`src/rtl/seq_mult_arb_pkg.sv`:
```
// Shared definitions for the arbitrated shift-and-add multiplier:
// FSM encodings, default operand width and step-counter sizing.
package seq_mult_arb_pkg;

  typedef enum logic [1:0] {
    IDLE = 2'd0,
    RUN  = 2'd1,
    DONE = 2'd2
  } state_t;

  localparam int DEF_WIDTH = 4;

  function automatic int cnt_width(input int width);
    return $clog2(width) + 1;
  endfunction

endpackage

```
`src/rtl/seq_mult_arb_dp.sv`:
```
// Shift-and-add datapath: M, A, C, Q registers and the WIDTH+1 bit adder.
// step_product is the {A,Q} value the current step will leave behind.
module seq_mult_dp
  import seq_mult_arb_pkg::*;
#(
  parameter int WIDTH = DEF_WIDTH
) (
  input  logic               clk,
  input  logic               reset,
  input  logic               load,
  input  logic               step,
  input  logic [WIDTH-1:0]   mcand,
  input  logic [WIDTH-1:0]   mplier,
  output logic [2*WIDTH-1:0] step_product
);

  logic [WIDTH-1:0] m_r;
  logic [WIDTH-1:0] a_r;
  logic [WIDTH-1:0] q_r;
  logic             c_r;
  logic [WIDTH:0]   sum_s;
  logic [2*WIDTH:0] shift_s;

  // Conditional add of M into {C,A}, then one-bit right shift of {C,A,Q} with C cleared.
  always_comb begin
    sum_s = {(WIDTH+1){1'b0}};
    if (q_r[0]) begin
      sum_s = {c_r, a_r} + {1'b0, m_r};
    end else begin
      sum_s = {c_r, a_r};
    end
    shift_s      = {1'b0, sum_s, q_r[WIDTH-1:1]};
    step_product = shift_s[2*WIDTH-1:0];
  end

  // Datapath registers: load clears the accumulator, step commits one shift-add.
  always_ff @(posedge clk or negedge reset) begin
    if (!reset) begin
      m_r <= {WIDTH{1'b0}};
      a_r <= {WIDTH{1'b0}};
      q_r <= {WIDTH{1'b0}};
      c_r <= 1'b0;
    end else if (load) begin
      m_r <= mcand;
      q_r <= mplier;
      a_r <= {WIDTH{1'b0}};
      c_r <= 1'b0;
    end else if (step) begin
      c_r <= shift_s[2*WIDTH];
      a_r <= shift_s[2*WIDTH-1:WIDTH];
      q_r <= shift_s[WIDTH-1:0];
    end else begin
      m_r <= m_r;
      a_r <= a_r;
      q_r <= q_r;
      c_r <= c_r;
    end
  end

endmodule

```
`src/rtl/seq_mult_arb.sv`:
```
// Two-requester round-robin front end for one sequential multiplier:
// grants in IDLE, runs WIDTH steps, returns a tagged product for one cycle.
module seq_mult_arb
  import seq_mult_arb_pkg::*;
#(
  parameter int WIDTH = DEF_WIDTH
) (
  input  logic               clk,
  input  logic               reset,
  input  logic [1:0]         req,
  input  logic [WIDTH-1:0]   m0,
  input  logic [WIDTH-1:0]   q0,
  input  logic [WIDTH-1:0]   m1,
  input  logic [WIDTH-1:0]   q1,
  output logic [1:0]         gnt,
  output logic               busy,
  output logic [2*WIDTH-1:0] out,
  output logic               out_valid,
  output logic               out_id
);

  localparam int CW = cnt_width(WIDTH);
  localparam logic [CW-1:0] LAST_STEP = CW'(WIDTH - 1);

  state_t             state_r;
  state_t             state_s;
  logic [CW-1:0]      cnt_r;
  logic               last_r;
  logic               id_r;
  logic               busy_r;
  logic [2*WIDTH-1:0] out_r;
  logic               out_valid_r;
  logic               out_id_r;

  logic               idle_s;
  logic               win_s;
  logic               load_s;
  logic               step_s;
  logic               done_step_s;
  logic [WIDTH-1:0]   mcand_s;
  logic [WIDTH-1:0]   mplier_s;
  logic [2*WIDTH-1:0] step_product_s;

  // The unused encoding behaves as IDLE so a corrupted state can still grant.
  assign idle_s = (state_r != RUN) && (state_r != DONE);

  // Round-robin grant: a tie goes to the requester that did not win last time.
  always_comb begin
    gnt = 2'b00;
    if (reset && idle_s) begin
      case (req)
        2'b01:   gnt = 2'b01;
        2'b10:   gnt = 2'b10;
        2'b11: begin
          if (last_r) begin
            gnt = 2'b01;
          end else begin
            gnt = 2'b10;
          end
        end
        default: gnt = 2'b00;
      endcase
    end else begin
      gnt = 2'b00;
    end
  end

  // Operand select and datapath strobes.
  always_comb begin
    win_s  = gnt[1];
    load_s = |gnt;
    if (win_s) begin
      mcand_s  = m1;
      mplier_s = q1;
    end else begin
      mcand_s  = m0;
      mplier_s = q0;
    end
    step_s      = (state_r == RUN);
    done_step_s = step_s && (cnt_r == LAST_STEP);
  end

  // Next-state logic.
  always_comb begin
    state_s = state_r;
    case (state_r)
      IDLE: begin
        if (load_s) begin
          state_s = RUN;
        end else begin
          state_s = IDLE;
        end
      end
      RUN: begin
        if (done_step_s) begin
          state_s = DONE;
        end else begin
          state_s = RUN;
        end
      end
      DONE:    state_s = IDLE;
      default: begin
        if (load_s) begin
          state_s = RUN;
        end else begin
          state_s = IDLE;
        end
      end
    endcase
  end

  // Control and output registers.
  always_ff @(posedge clk or negedge reset) begin
    if (!reset) begin
      state_r     <= IDLE;
      cnt_r       <= {CW{1'b0}};
      last_r      <= 1'b1;
      id_r        <= 1'b0;
      busy_r      <= 1'b0;
      out_r       <= {(2*WIDTH){1'b0}};
      out_valid_r <= 1'b0;
      out_id_r    <= 1'b0;
    end else begin
      state_r     <= state_s;
      busy_r      <= (state_s == RUN) || (state_s == DONE);
      out_valid_r <= done_step_s;
      if (load_s) begin
        cnt_r  <= {CW{1'b0}};
        id_r   <= win_s;
        last_r <= win_s;
      end else if (step_s) begin
        cnt_r  <= cnt_r + CW'(1);
      end else begin
        cnt_r  <= cnt_r;
      end
      if (done_step_s) begin
        out_r    <= step_product_s;
        out_id_r <= id_r;
      end else begin
        out_r    <= out_r;
        out_id_r <= out_id_r;
      end
    end
  end

  assign busy      = busy_r;
  assign out       = out_r;
  assign out_valid = out_valid_r;
  assign out_id    = out_id_r;

  seq_mult_dp #(
    .WIDTH(WIDTH)
  ) u_dp (
    .clk          (clk),
    .reset        (reset),
    .load         (load_s),
    .step         (step_s),
    .mcand        (mcand_s),
    .mplier       (mplier_s),
    .step_product (step_product_s)
  );

endmodule

```
`config.mk`:
```
export PLATFORM = asap7
export DESIGN_NAME = seq_mult_arb
export DESIGN_NICKNAME = d
export VERILOG_FILES = /design/src/rtl/seq_mult_arb_pkg.sv /design/src/rtl/seq_mult_arb_dp.sv /design/src/rtl/seq_mult_arb.sv
export SDC_FILE = /design/constraint.sdc
export NUM_CORES = 1
export LEC_CHECK = 0
export ABC_AREA = 1
export CAP_MARGIN = 10
export CORE_AREA = 1 1 7.2 7.4
export CORNER = TC
export DETAILED_ROUTE_END_ITERATION = 16
export DIE_AREA = 0 0 8.2 8.4
export DONT_BUFFER_PORTS = 1
export GPL_ROUTABILITY_DRIVEN = 1
export GPL_TIMING_DRIVEN = 1
export PLACE_DENSITY_LB_ADDON = 0.3
export SLEW_MARGIN = 10
export SYNTH_ARGS = -nofsm -noshare
export SYNTH_HDL_FRONTEND = slang
export SYNTH_SLANG_ARGS = --single-unit
```
`constraint.sdc`:
```
# times in ps, capacitances in fF
create_clock -name clk -period 900 [get_ports clk]
set_input_delay 0 -clock clk [delete_from_list [all_inputs] [get_ports clk]]
set_output_delay 0 -clock clk [all_outputs]
set_load 2 [all_outputs]
```
Word level (Yosys, flattened, before mapping)
Index checks and enable logic that the tools add are counted.
{"block": "word_totals", "word_cells": 47, "out_inout_bits": 13, "ff_bits": 31}
{"block": "op_classes", "mux": 17, "n_eq_ne": 10, "reduce_logical": 6, "add_sub_neg": 2}
{"op": "2-to-1 mux 4 bit", "n": 6}
{"op": "== test 2 bit, second input constant", "n": 4}
{"op": "== test 2 x 1 -> 1 bit, second input constant", "n": 3}
{"op": "2-to-1 mux 2 bit", "n": 3}
{"op": "2-to-1 mux 3 bit", "n": 2}
{"op": "one-hot mux 2 bit (3 select lines)", "n": 1}
{"op": "adder 5 x 4 -> 5 bit", "n": 1}
{"op": "2-to-1 mux 5 bit", "n": 1}
{"op": "one-hot mux 2 bit (2 select lines)", "n": 1}
{"op": "adder 3 x 1 -> 3 bit, second input constant", "n": 1}
{"op": "== test 3 x 2 -> 1 bit, second input constant", "n": 1}
{"op": "logical AND 1 bit", "n": 3}
{"op": "2-to-1 mux 1 bit", "n": 3}
{"op": "inequality test 2 x 1 -> 1 bit, second input constant", "n": 1}
{"op": "inequality test 2 bit, second input constant", "n": 1}
{"op": "nonzero test 2 bit", "n": 1}
{"op": "OR reduction 2 bit", "n": 1}
{"op": "logical OR 1 bit", "n": 1}

Depth between registers and ports, before layout
Gate-level depths: netlist (run 1).
{"block": "depth", "ltp_word": 9, "ltp_mapped": 9, "mapped_depth_nobuf": 9}

By module
From an unflattened synthesis (run 1), not the netlist that was laid out.
{"block": "hier_totals", "hier_cells": 197, "area_unflattened_um2": 27.031}
{"mod": "seq_mult_arb", "instances": 1, "area_each_um2": 15.746, "seq_area_each_um2": 6.444, "cells_per_inst": 109}
{"mod": "seq_mult_dp", "instances": 1, "area_each_um2": 11.285, "seq_area_each_um2": 4.549, "cells_per_inst": 88}

Least setup slack after synthesis (run 1)
No wires, ideal clock.
{"block": "synth_timing", "path_kind": "register to register", "start": "register, netlist name out_valid", "end": "register u_dp.q_r[1]", "slack_ps": 599.8, "synth_period_minus_slack_ps": 300.2, "t_arrival_ps": 277.9, "stages_incl_launch_ff": 9, "cell_sequence": "DFFASRHQNx1 INVx4 NOR2x2 INVx5 NAND2x2 AOI21x1 NOR2x2 AND2x4 AOI21x1"}
{"item": "to (signal assigned)", "line": "seq_mult_arb_dp.sv:41", "rtl": "q_r <= {WIDTH{1'b0}};"}
{"item": "to (signal assigned)", "line": "seq_mult_arb_dp.sv:45", "rtl": "q_r <= mplier;"}
{"item": "to (signal assigned)", "line": "seq_mult_arb_dp.sv:51", "rtl": "q_r <= shift_s[WIDTH-1:0];"}
{"item": "to (decl)", "line": "seq_mult_arb_dp.sv:19", "rtl": "logic [WIDTH-1:0] q_r;"}

==> key figures, run 1 <==
Pwr
  – Switching share of power: 43.3%
  – Share of total power in combinational logic: 55.6%
  – Leak Pwr: 20.1 nW
  – Maximum VDD drop: 3.06 mV
  – Pwr Density: 7720 nW/um^2
  – Switch Pwr: 0.105 mW
  – Clock power share: 11.9%
  – Sequential share of power: 32.5%
  – P_int: 0.138 mW

CTS
  – Clk sinks: 29
  – Post-CTS sizing: 0
  – CTS HTree Levels: 2
  – Max Root-Sink Buffers: 2
  – Root Buffer: BUFx2
  – Reg clk slew, reported paths: 29 ps
  – Clock Latency Late Sink: 50 ps
  – TritonCTS clock tree: done
  – CTS Buf Count: 5

Die
  – Initial Util: 64.2%
  – Io pins: 33
  – Rows: 23
  – CORE AREA: 38.2 um^2
  – Die height: 8.40 um
  – Die Area: 68.9 um^2
  – Chip width: 8.20 um

Route
  – DR vias: 1843
  – WL M3: 262 um
  – DR vias/cell: 6.00
  – M2 Routed Length: 158 um
  – DR WL/cell: 1.64 um
  – M4 wire len: 61 um
  – Residual DRC: 0
  – Antenna viol nets, final: 0
  – Initial DRC count: 31
  – First-pass iteration count of the detailed router: 4
  – WL final: 503 um

STA
  – Max Slew Vio Count: 0
  – Crit share post-route: 41.3%
  – Total negative setup slack: 0 ps
  – Setup ws final: 528 ps
  – Max_slew headroom: 58.7%
  – Fin. Hold Viols: 0
  – Min Tclk post-route: 372 ps
  – Worst Tran Pin Value: 132 ps
  – Highest Clock Rate: 2.69 GHz
  – RSZ-0062 raised after global routing: no
  – Clk_skew: 4.30 ps
  – Finish-stage setup viols: 0

Worst setup path
  – Worst EP required: 948 ps
  – Type of origin of the critical path: flop
  – Crit path kind: flop to flop
  – Critical Path End Type: flop
  – CP arrival: 420 ps
  – CP max FO: 15

Placed design
  – Port buffer count: 0
  – Worst slack at placement: 576 ps
  – GP Congestion: 0.502
  – Post-DP HPWL: 324 um

Cells and area
  – Fillers: 137
  – Share of post-route cells with drive strength above 1: 31.4%
  – Multi-input gate area: 11.5 um^2
  – Reg area: 11.0 um^2
  – Synthesis-to-layout area growth: 28.5%
  – Antenna diodes: 0
  – Post-layout nets: 281

GRT
  – Vias in the first global route: 1813
  – Layer with the highest usage: M3
  – M3 Use GR: 22.0%
  – Pin count of the biggest net entering global routing: 29
  – M2 usage: 19.0%
  – Grt ovf: 0
  – GRT Overall Usage: 9.90%
  – GR Layer Usage M4: 3.90%
  – Global-route wire length before repair: 841 um

Hold path
  – HP Class: input port to flop

Synth
  – Cells after Synth: 175
  – Register area share after synthesis: 44.8%
  – Yosys cell types: 28
  – Post-Syn Area: 24.5 um^2
  – Synthesized area per cell: 0.140 um^2
  – YS warnings: 1
  – #FFs+latches synth: 29

Flow run
  – Number of max-cap violations: 0

Run status
  – Outcome: complete, no violations
-- power groups by stage --
stage / Sequential [mW] / Combinational [mW] / Clock [mW]
2_1_floorplan: 0.0764 / 0.105 / 0
3_3_place_gp: 0.0796 / 0.109 / 0
3_5_place_dp: 0.0799 / 0.111 / 0
4_1_cts: 0.0786 / 0.133 / 0.0288
5_1_grt: 0.0800 / 0.141 / 0.0299
6_report: 0.0791 / 0.135 / 0.0289
-- critical path, cell delays in order (launching register included) --
cell and delay, ps:
DFFASRHQNx1 82, INVx4 23, NOR2x2 28, INVx5 26
NAND2x2 14, AOI21x1 51, INVx4 39, AOI22x1 24
BUFx2 24, OAI21x1 10, BUFx2 21, BUFx2 18
-- logic make-up after synthesis --
| logic type | share of synthesized area, % |
|---|---|
| AND/OR/NAND/NOR | 23.1 |
| AO/OA/AOI/OAI | 21.2 |
| buffers and inverters | 8.02 |
| flip-flops | 44.8 |
| XOR/XNOR | 1.96 |
| adder cells (fa/ha/maj) | 0.832 |
| other | 0.178 |
-- area by class of cell --
| cell class | count | area share [%] |
|---|---|---|
| Clock buffer | 8 | 2.68 |
| Timing Repair Buffer | 53 | 12.3 |
| Inverter | 34 | 5.32 |
| Tie cell | 29 | 4.02 |
| Sequential cell | 29 | 34.9 |
| Multi-Input combinational cell | 108 | 36.6 |
| Tap cell | 46 | 4.26 |
-- cell usage in the layout, fill, tap and decap left out --
| cell | netlist | layout |
|---|---|---|
| FAx1 | 1 | 1 |
| XOR2x2 | 3 | 3 |
| DFFASRHQNx1 | 29 | 29 |
| INVx2 | 1 | 1 |
| NOR2x1 | 24 | 24 |
| AND3x1 | 4 | 4 |
| NAND2x1 | 15 | 15 |
| NOR3x1 | 1 | 1 |
| INVx5 | 1 | 1 |
| BUFx2 | 2 | 59 |
| AO21x1 | 10 | 10 |
| AND2x4 | 1 | 1 |
| INVx4 | 2 | 2 |
| INVx1 | 29 | 29 |
| NAND3x1 | 3 | 3 |
| INVx3 | 1 | 1 |
| OAI21x1 | 14 | 14 |
| TIEHIx1 | 1 | 29 |
| NOR2x2 | 3 | 3 |
| OR3x1 | 3 | 3 |
| AOI22x1 | 5 | 5 |
| OA21x2 | 5 | 5 |
| AO22x1 | 1 | 1 |
| NAND2x2 | 1 | 1 |
| AOI21x1 | 10 | 10 |
| OAI22x1 | 1 | 1 |
| AND2x2 | 3 | 3 |
| BUFx10 | 0 | 2 |
-- Yosys cell counts (all sizes together) --
cell / number / area [um^2]
NAND3: 3 / 0.481
AOI22: 5 / 0.729
AO22: 1 / 0.131
NAND2: 16 / 1.46
FA: 1 / 0.204
OAI21: 14 / 1.63
INV: 34 / 1.68
OAI22: 1 / 0.146
OR3: 3 / 0.262
TIEHI: 1 / 0.0437
OA21: 5 / 0.510
AND3: 4 / 0.350
NOR2: 27 / 2.54
NOR3: 1 / 0.160
AOI21: 10 / 1.17
XOR2: 3 / 0.481
DFFASRHQN: 29 / 11.0
AND2: 4 / 0.408
AO21: 10 / 0.875
BUF: 3 / 0.292
-- worst paths after layout --
| check | startpoint | endpoint | slack, ps | cells after the start |
|---|---|---|---|---|
| max reg2reg | out_valid | u_dp.m_r[0] | 528 | 11 |
| min | req[0] | id_r | 3 | 4 |
| max in group asynchronous | reset | out[3] | 827 | 5 |
| min in group asynchronous | reset | last_r | 7 | 5 |
| min reg2reg | u_dp.a_r[0] | u_dp.a_r[0] | 66 | 1 |
| max | out_valid | u_dp.m_r[0] | 528 | 11 |
-- flip-flops by register name, indices dropped and copies added (netlist names) --
signal,flops
out_valid,1
cnt_r,3
last_r,1
id_r,1
out_id,1
u_dp.a_r,4
out,8
state_r,1
busy,1
u_dp.q_r,4
u_dp.m_r,4
-- per-stage QoR --
step | util, % | cell area (um^2) | total power, mW | instances | hold WS, ps
floorplan | - | 25.8 | 0.181 | 203 | -26.7
global placement | 70.1 | 26.8 | 0.188 | 246 | -21.0
detailed placement | 70.1 | 26.8 | 0.190 | 246 | -21.1
CTS | 82.5 | 31.5 | 0.240 | 307 | 3.07
global route | 82.5 | 31.5 | 0.251 | 307 | 4.34
finish | 82.5 | 31.5 | 0.243 | 307 | 2.76
-- repair_timing --
item,4_1_cts,5_1_grt
hold endpoints to repair,38,0
setup buffers,0,0
hold buffers,53,0
-- layer usage --
metal | up-vias | part of all wire, %
M1 | 689 | -
M6 | 0 | 0
M4 | 29 | 12
M2 | 973 | 31
M5 | 0 | 4.2
M7 | - | 0
M3 | 152 | 52
(Power assumes the default switching activity.)
==> run 2: changes to the inputs <==
CORE_AREA = 1 1 7.8 8   (was 1 1 7.2 7.4)
DIE_AREA = 0 0 8.8 9   (was 0 0 8.2 8.4)
clock period = 330 ps   (was 900 ps; I/O delays follow)
==> run 2 against run 1 <==
Against the previous run:
- sequential share of layout area down 1.3 points
- critical path depth down 2
- global-route usage down 0.99 points
- highest routed layer unchanged
==> key figures, run 2 (synthesis results as in run 1) <==
Run status
  – Outcome: complete, no violations

CTS
  – Reg clk slew, reported paths: 30 ps (about the same)
  – Clock Latency Late Sink: 51 ps (+2 ps)
  – Clk sinks: 29 (unchanged)
  – TritonCTS clock tree: done
  – Max Root-Sink Buffers: 2 (unchanged)
  – Root Buffer: BUFx2
  – CTS Buf Count: 5 (unchanged)
  – CTS HTree Levels: 2 (unchanged)

Die
  – Chip width: 8.80 um (+7.3%)
  – Io pins: 33 (unchanged)
  – Die Area: 79.2 um^2 (+15%)
  – CORE AREA: 45.6 um^2 (+19%)
  – Initial Util: 53.9% (-10 points)
  – Rows: 25 (+8.7%)
  – Die height: 9 um (+7.1%)

GRT
  – Global-route wire length before repair: 859 um (+2.1%)
  – GRT Overall Usage: 8.91% (-0.99 points)
  – Vias in the first global route: 1866 (+2.9%)
  – Grt ovf: 0 (unchanged)
  – Pin count of the biggest net entering global routing: 29 (unchanged)

Placed design
  – Post-DP Area: 27.2 um^2 (+1.4%)
  – GP Congestion: 0.501 (-0.18%)
  – Worst slack at placement: 22.7 ps (-553 ps)
  – Port buffer count: 0 (unchanged)
  – Post-DP HPWL: 337 um (+3.8%)
  – Placed cells: 253 (+2.8%)

Route
  – Antenna viol nets, final: 0 (unchanged)
  – WL final: 552 um (+9.7%)
  – DR vias: 1942 (+5.4%)
  – M4 wire len: 53 um (-13%)
  – WL M3: 293 um (+12%)
  – M2 Routed Length: 175 um (+11%)
  – DR vias/cell: 5.96 (-0.77%)
  – DR WL/cell: 1.69 um (+3.3%)
  – First-pass iteration count of the detailed router: 2 (-2)
  – Initial DRC count: 54 (+74%)
  – Residual DRC: 0 (unchanged)

STA
  – Max Slew Vio Count: 0 (unchanged)
  – Min Tclk post-route: 320 ps (-51.9 ps)
  – Setup ws final: 9.90 ps (-518 ps)
  – Total negative setup slack: 0 ps (unchanged)
  – Hold_ws: 1.76 ps (-1.00 ps)
  – Finish-stage setup viols: 0 (unchanged)
  – Fin. Hold Viols: 0 (unchanged)
  – Clk_skew: 4.74 ps (+0.439 ps)
  – Max_slew headroom: 62.1% (+3.4 points)
  – Crit share post-route: 97.0% (+56 points)
  – RSZ-0062 raised after global routing: no
  – Worst Tran Pin Value: 121 ps (-10.8 ps)
  – Highest Clock Rate: 3.12 GHz (+16%)

Worst setup path
  – Crit path max-delay cell type: DFFASRHQNx1
  – WP buf/inv: 3 (-3)
  – CP arrival: 359 ps (-61 ps)
  – CP max FO: 7 (-8)
  – Critical Path End Type: flop
  – Worst path cell trace: INVx4 > NOR2x2 > INVx5 > NAND2x2 > AOI21x1 > NOR2x2 > AND2x4 > AOI21x1 > BUFx2
  – Top delay family on crit path: simple AND/OR/NAND/NOR gates
  – Worst EP required: 369 ps (-579 ps)
  – R2r setup slk: 10 ps (-518 ps)
  – CP peak stage delay: 79 ps (-3 ps)
  – Crit path kind: flop to flop
  – Type of origin of the critical path: flop

Flow run
  – Number of max-cap violations: 0 (unchanged)

Cells and area
  – Multi-input gate area: 11.7 um^2 (+1.1%)
  – Share of post-route cells with drive strength above 1: 35.5% (+4.1 points)
  – Reg area: 11.0 um^2 (unchanged)
  – Final Non-Filler Cells: 326 (+6.2%)
  – Fillers: 210 (+53%)
  – Fin util: 72.0% (-10 points)
  – Post-route cell area: 32.8 um^2 (+4.0%)
  – Antenna diodes: 0 (unchanged)
  – Most common cell after layout, fill and taps aside: BUFx2
  – Max reg flops: 8 (unchanged)
  – Synthesis-to-layout area growth: 33.6%
  – Post-layout nets: 296 (+5.3%)
  – Commonest cells after routing, fill and taps aside: 68 x BUFx2, 29 x INVx1, 29 x DFFASRHQNx1, 29 x TIEHIx1, 24 x NOR2x1

Pwr
  – Pwr Density: 19600 nW/um^2 (+150%)
  – Leak Pwr: 21.5 nW (+6.7%)
  – Total power: 0.642 mW (+160%)
  – Maximum VDD drop: 4.12 mV (+35%)

Hold path
  – HP Class: input port to flop
run 2: cell types whose count changed in the layout (fill, tap and decap cells not counted), sizes merged:
cell,before,now
INV,34,35
BUF,61,75
run 2: per-layer routing:
layer	share of wire [%]	up-vias	track usage, %
M1	-	718	-
M6	0	0	0
M3	53	137	20.4
M2	32	1058	15.8
M5	5.4	0	3.43
M7	0	-	0
M4	9.6	29	3.59
run 2: where the power goes:
part / internal, mW / total (mW) / switching (mW) / leakage [nW]
combinational: 0.153 / 0.360 / 0.207 / 15.8
sequential: 0.171 / 0.214 / 0.0432 / 4.93
clock: 0.0296 / 0.0673 / 0.0377 / 0.725
run 2: path summary, 6_finish.rpt:
kind,depth (start not counted),to,from
min in group asynchronous,5,last_r,reset
max in group asynchronous,5,out_id,reset
min reg2reg,1,u_dp.a_r[0],u_dp.a_r[0]
max,9,u_dp.q_r[1],out_valid
min,5,u_dp.m_r[1],m0[1]
max reg2reg,9,u_dp.q_r[1],out_valid
run 2: final cells by class:
type	instances	area share (%)
Tap cell	50	4.45
Clock buffer	7	1.87
Inverter	34	5.11
Sequential cell	29	33.5
Tie cell	29	3.87
Multi-Input combinational cell	108	35.6
Clock inverter	1	0.222
Timing Repair Buffer	68	15.4
run 2: tightest hold or removal path, delay by kind of cell:
family,cells,cell delay [ps]
buf+inv,3,52
compound gates,1,9
simple gates,1,10
run 2: timing repair:
item	4_1_cts	5_1_grt
hold buffers	62	0
endpoints found under the hold margin	38	0
endpoints found under the setup margin	0	4
setup buffers	0	3
resized for setup	0	1
==> run 3: changes to the inputs <==
--- a/config.mk
+++ b/config.mk
@@ -16,5 +16,4 @@
 export GPL_TIMING_DRIVEN = 1
 export PLACE_DENSITY_LB_ADDON = 0.3
-export SLEW_MARGIN = 10
 export SYNTH_ARGS = -nofsm -noshare
 export SYNTH_HDL_FRONTEND = slang
==> constraint.sdc (replaced) <==
# times in ps, capacitances in fF
create_clock -name clk -period 330 [get_ports clk]
set_input_delay 0 -clock clk [delete_from_list [all_inputs] [get_ports clk]]
set_output_delay 0 -clock clk [all_outputs]
set_load 1 [all_outputs]
==> run 3 against run 2 <==
Against the previous run:
- register-to-register slack about the same
- first-iteration DRC count down 22%
- highest routed layer unchanged
- die area stayed put
- sequential power about the same
- critical path type unchanged
- clock power up 20%
- non-clock buffer count up 4
- flip-flop and latch count did not move
==> key figures, run 3 (synthesis results as in run 1) <==
Run status
  – Outcome: complete, no violations

Placed design
  – Port buffer count: 0 (unchanged)
  – Post-DP HPWL: 339 um (+0.77%)
  – GP Congestion: 0.501 (about the same)

Die
  – Initial Util: 53.9% (unchanged)
  – CORE AREA: 45.6 um^2 (unchanged)
  – Rows: 25 (unchanged)
  – Die height: 9 um (unchanged)
  – Chip width: 8.80 um (unchanged)
  – Die Area: 79.2 um^2 (unchanged)
  – Io pins: 33 (unchanged)

GRT
  – Global-route wire length before repair: 848 um (-1.3%)
  – Grt ovf: 0 (unchanged)
  – Vias in the first global route: 1879 (+0.70%)
  – GRT Overall Usage: 8.72% (-0.19 points)
  – Pin count of the biggest net entering global routing: 29 (unchanged)

Worst setup path
  – Worst path cell trace: INVx4 > NOR2x2 > INVx5 > NAND3x1 > NOR2x2 > INVx3 > NAND2x1 > BUFx2 > OAI21x1
  – Critical Path End Type: flop
  – Worst EP required: 362 ps (-7 ps)
  – CP max FO: 9 (+2)
  – WP buf/inv: 4 (+1)
  – Crit path max-delay cell type: DFFASRHQNx1
  – Crit path kind: flop to flop
  – CP peak stage delay: 78 ps (about the same)
  – Type of origin of the critical path: flop
  – Top delay family on crit path: simple AND/OR/NAND/NOR gates
  – Most used cell, CP: NOR2x2
  – CP arrival: 351 ps (-8 ps)

Cells and area
  – Antenna diodes: 0 (unchanged)
  – Fillers: 186 (-11%)
  – Reg area: 11.0 um^2 (unchanged)
  – Synthesis-to-layout area growth: 35.1%
  – Share of post-route cells with drive strength above 1: 36.1% (+0.56 points)
  – Most common cell after layout, fill and taps aside: BUFx2
  – Multi-input gate area: 11.5 um^2 (-1.1%)
  – Commonest cells after routing, fill and taps aside: 71 x BUFx2, 29 x INVx1, 29 x DFFASRHQNx1, 29 x TIEHIx1, 24 x NOR2x1
  – Max reg flops: 8 (unchanged)
  – Post-layout nets: 300 (+1.4%)

STA
  – Max Slew Vio Count: 0 (unchanged)
  – Clk_skew: 3.98 ps (-0.763 ps)
  – Hold_ws: 4.94 ps (+3.18 ps)
  – RSZ-0062 raised after global routing: no
  – Crit share post-route: 96.7% (-0.27 points)
  – Finish-stage setup viols: 0 (unchanged)
  – Highest Clock Rate: 3.13 GHz (+0.28%)
  – Min Tclk post-route: 319 ps (-0.900 ps)
  – Worst Tran Pin Value: 121 ps (-0.366 ps)
  – Fin. Hold Viols: 0 (unchanged)
  – Total negative setup slack: 0 ps (unchanged)
  – Max_slew headroom: 62.2% (+0.11 points)

Pwr
  – Maximum VDD drop: 3.89 mV (-5.6%)
  – Pwr Density: 19200 nW/um^2 (-1.8%)
  – Leak Pwr: 22.1 nW (+2.8%)

CTS
  – CTS HTree Levels: 2 (unchanged)
  – Reg clk slew, reported paths: 29 ps (about the same)
  – Clk sinks: 29 (unchanged)
  – TritonCTS clock tree: done
  – Max Root-Sink Buffers: 2 (unchanged)
  – Clock Latency Late Sink: 52 ps (about the same)
  – Root Buffer: BUFx2
  – CTS Buf Count: 5 (unchanged)

Route
  – DR vias: 1946 (+0.21%)
  – DR WL/cell: 1.67 um (-1.2%)
  – Antenna viol nets, final: 0 (unchanged)
  – Initial DRC count: 42 (-22%)
  – First-pass iteration count of the detailed router: 4 (+2)
  – WL final: 552 um (unchanged)
  – Residual DRC: 0 (unchanged)
  – DR vias/cell: 5.90 (-1.0%)

Flow run
  – Number of max-cap violations: 0 (unchanged)

Hold path
  – HP Class: input port to async pin
run 3: changes by cell type in the layout (fill, tap and decap cells not counted), sizes merged:
| cell | previous run | this run |
|---|---|---|
| BUF | 75 | 79 |
run 3: path summary, 6_finish.rpt:
| check | startpoint | to | slack [ps] | depth (start not counted) |
|---|---|---|---|---|
| setup / recovery | out_valid | u_dp.m_r[3] | 11 | 9 |
| hold / removal | reset | last_r | 5 | 5 |
| setup reg to reg | out_valid | u_dp.m_r[3] | 11 | 9 |
| hold reg to reg | u_dp.a_r[0] | u_dp.a_r[0] | 64 | 1 |
| max in group asynchronous | reset | out_id | 261 | 5 |
| min in group clk | req[0] | u_dp.q_r[0] | 5 | 5 |
run 3: through the flow:
step                      cells  total power [mW]  utilization, %  cell area (um^2)  setup WS (ps)
after CTS                   324             0.622            71.6              32.6           8.56
final                       330             0.637            72.7              33.1           10.8
after detailed placement    251             0.514            59.3              27.0           12.2
after global placement      251             0.508            59.3              27.0           22.0
after global routing        330             0.658            72.7              33.1           1.57
after floorplan             203             0.486               -              25.8           32.5
run 3: area by class of cell:
cell class	count	share of cell area (%)
tie cells	29	3.83
well taps	50	4.40
clock inverters	1	0.264
inverters	34	5.10
repair buffers	72	16.1
multi-input cells	108	34.8
clock buffers	7	2.33
flip-flops and latches	29	33.2
run 3: power by group:
part | internal [mW] | total [mW] | switching (mW)
logic | 0.145 | 0.342 | 0.197
clock network | 0.0420 | 0.0808 | 0.0388
registers | 0.171 | 0.215 | 0.0434
run 3: per-layer routing:
layer | up-vias | wire length, um | track usage [%]
M1 | 727 | - | -
M2 | 1042 | 169 | 16.4
M3 | 150 | 294 | 19.4
M4 | 27 | 66 | 3.49
M5 | 0 | 21 | 3.04
M6 | 0 | 0 | 0
M7 | - | 0 | 0
run 3: timing repair:
item                       4_1_cts  5_1_grt
setup buffers                    0        5
hold buffers                    65        1
resized for setup                0        1
hold endpoints to repair        38        1
setup endpoints to repair        0        8
run 3: worst reg2reg max path: stages (launching register included):
cell and delay, ps:
DFFASRHQNx1 78, INVx4 18, NOR2x2 28, INVx5 23
NAND3x1 38, NOR2x2 39, INVx3 30, NAND2x1 13
BUFx2 21, OAI21x1 13
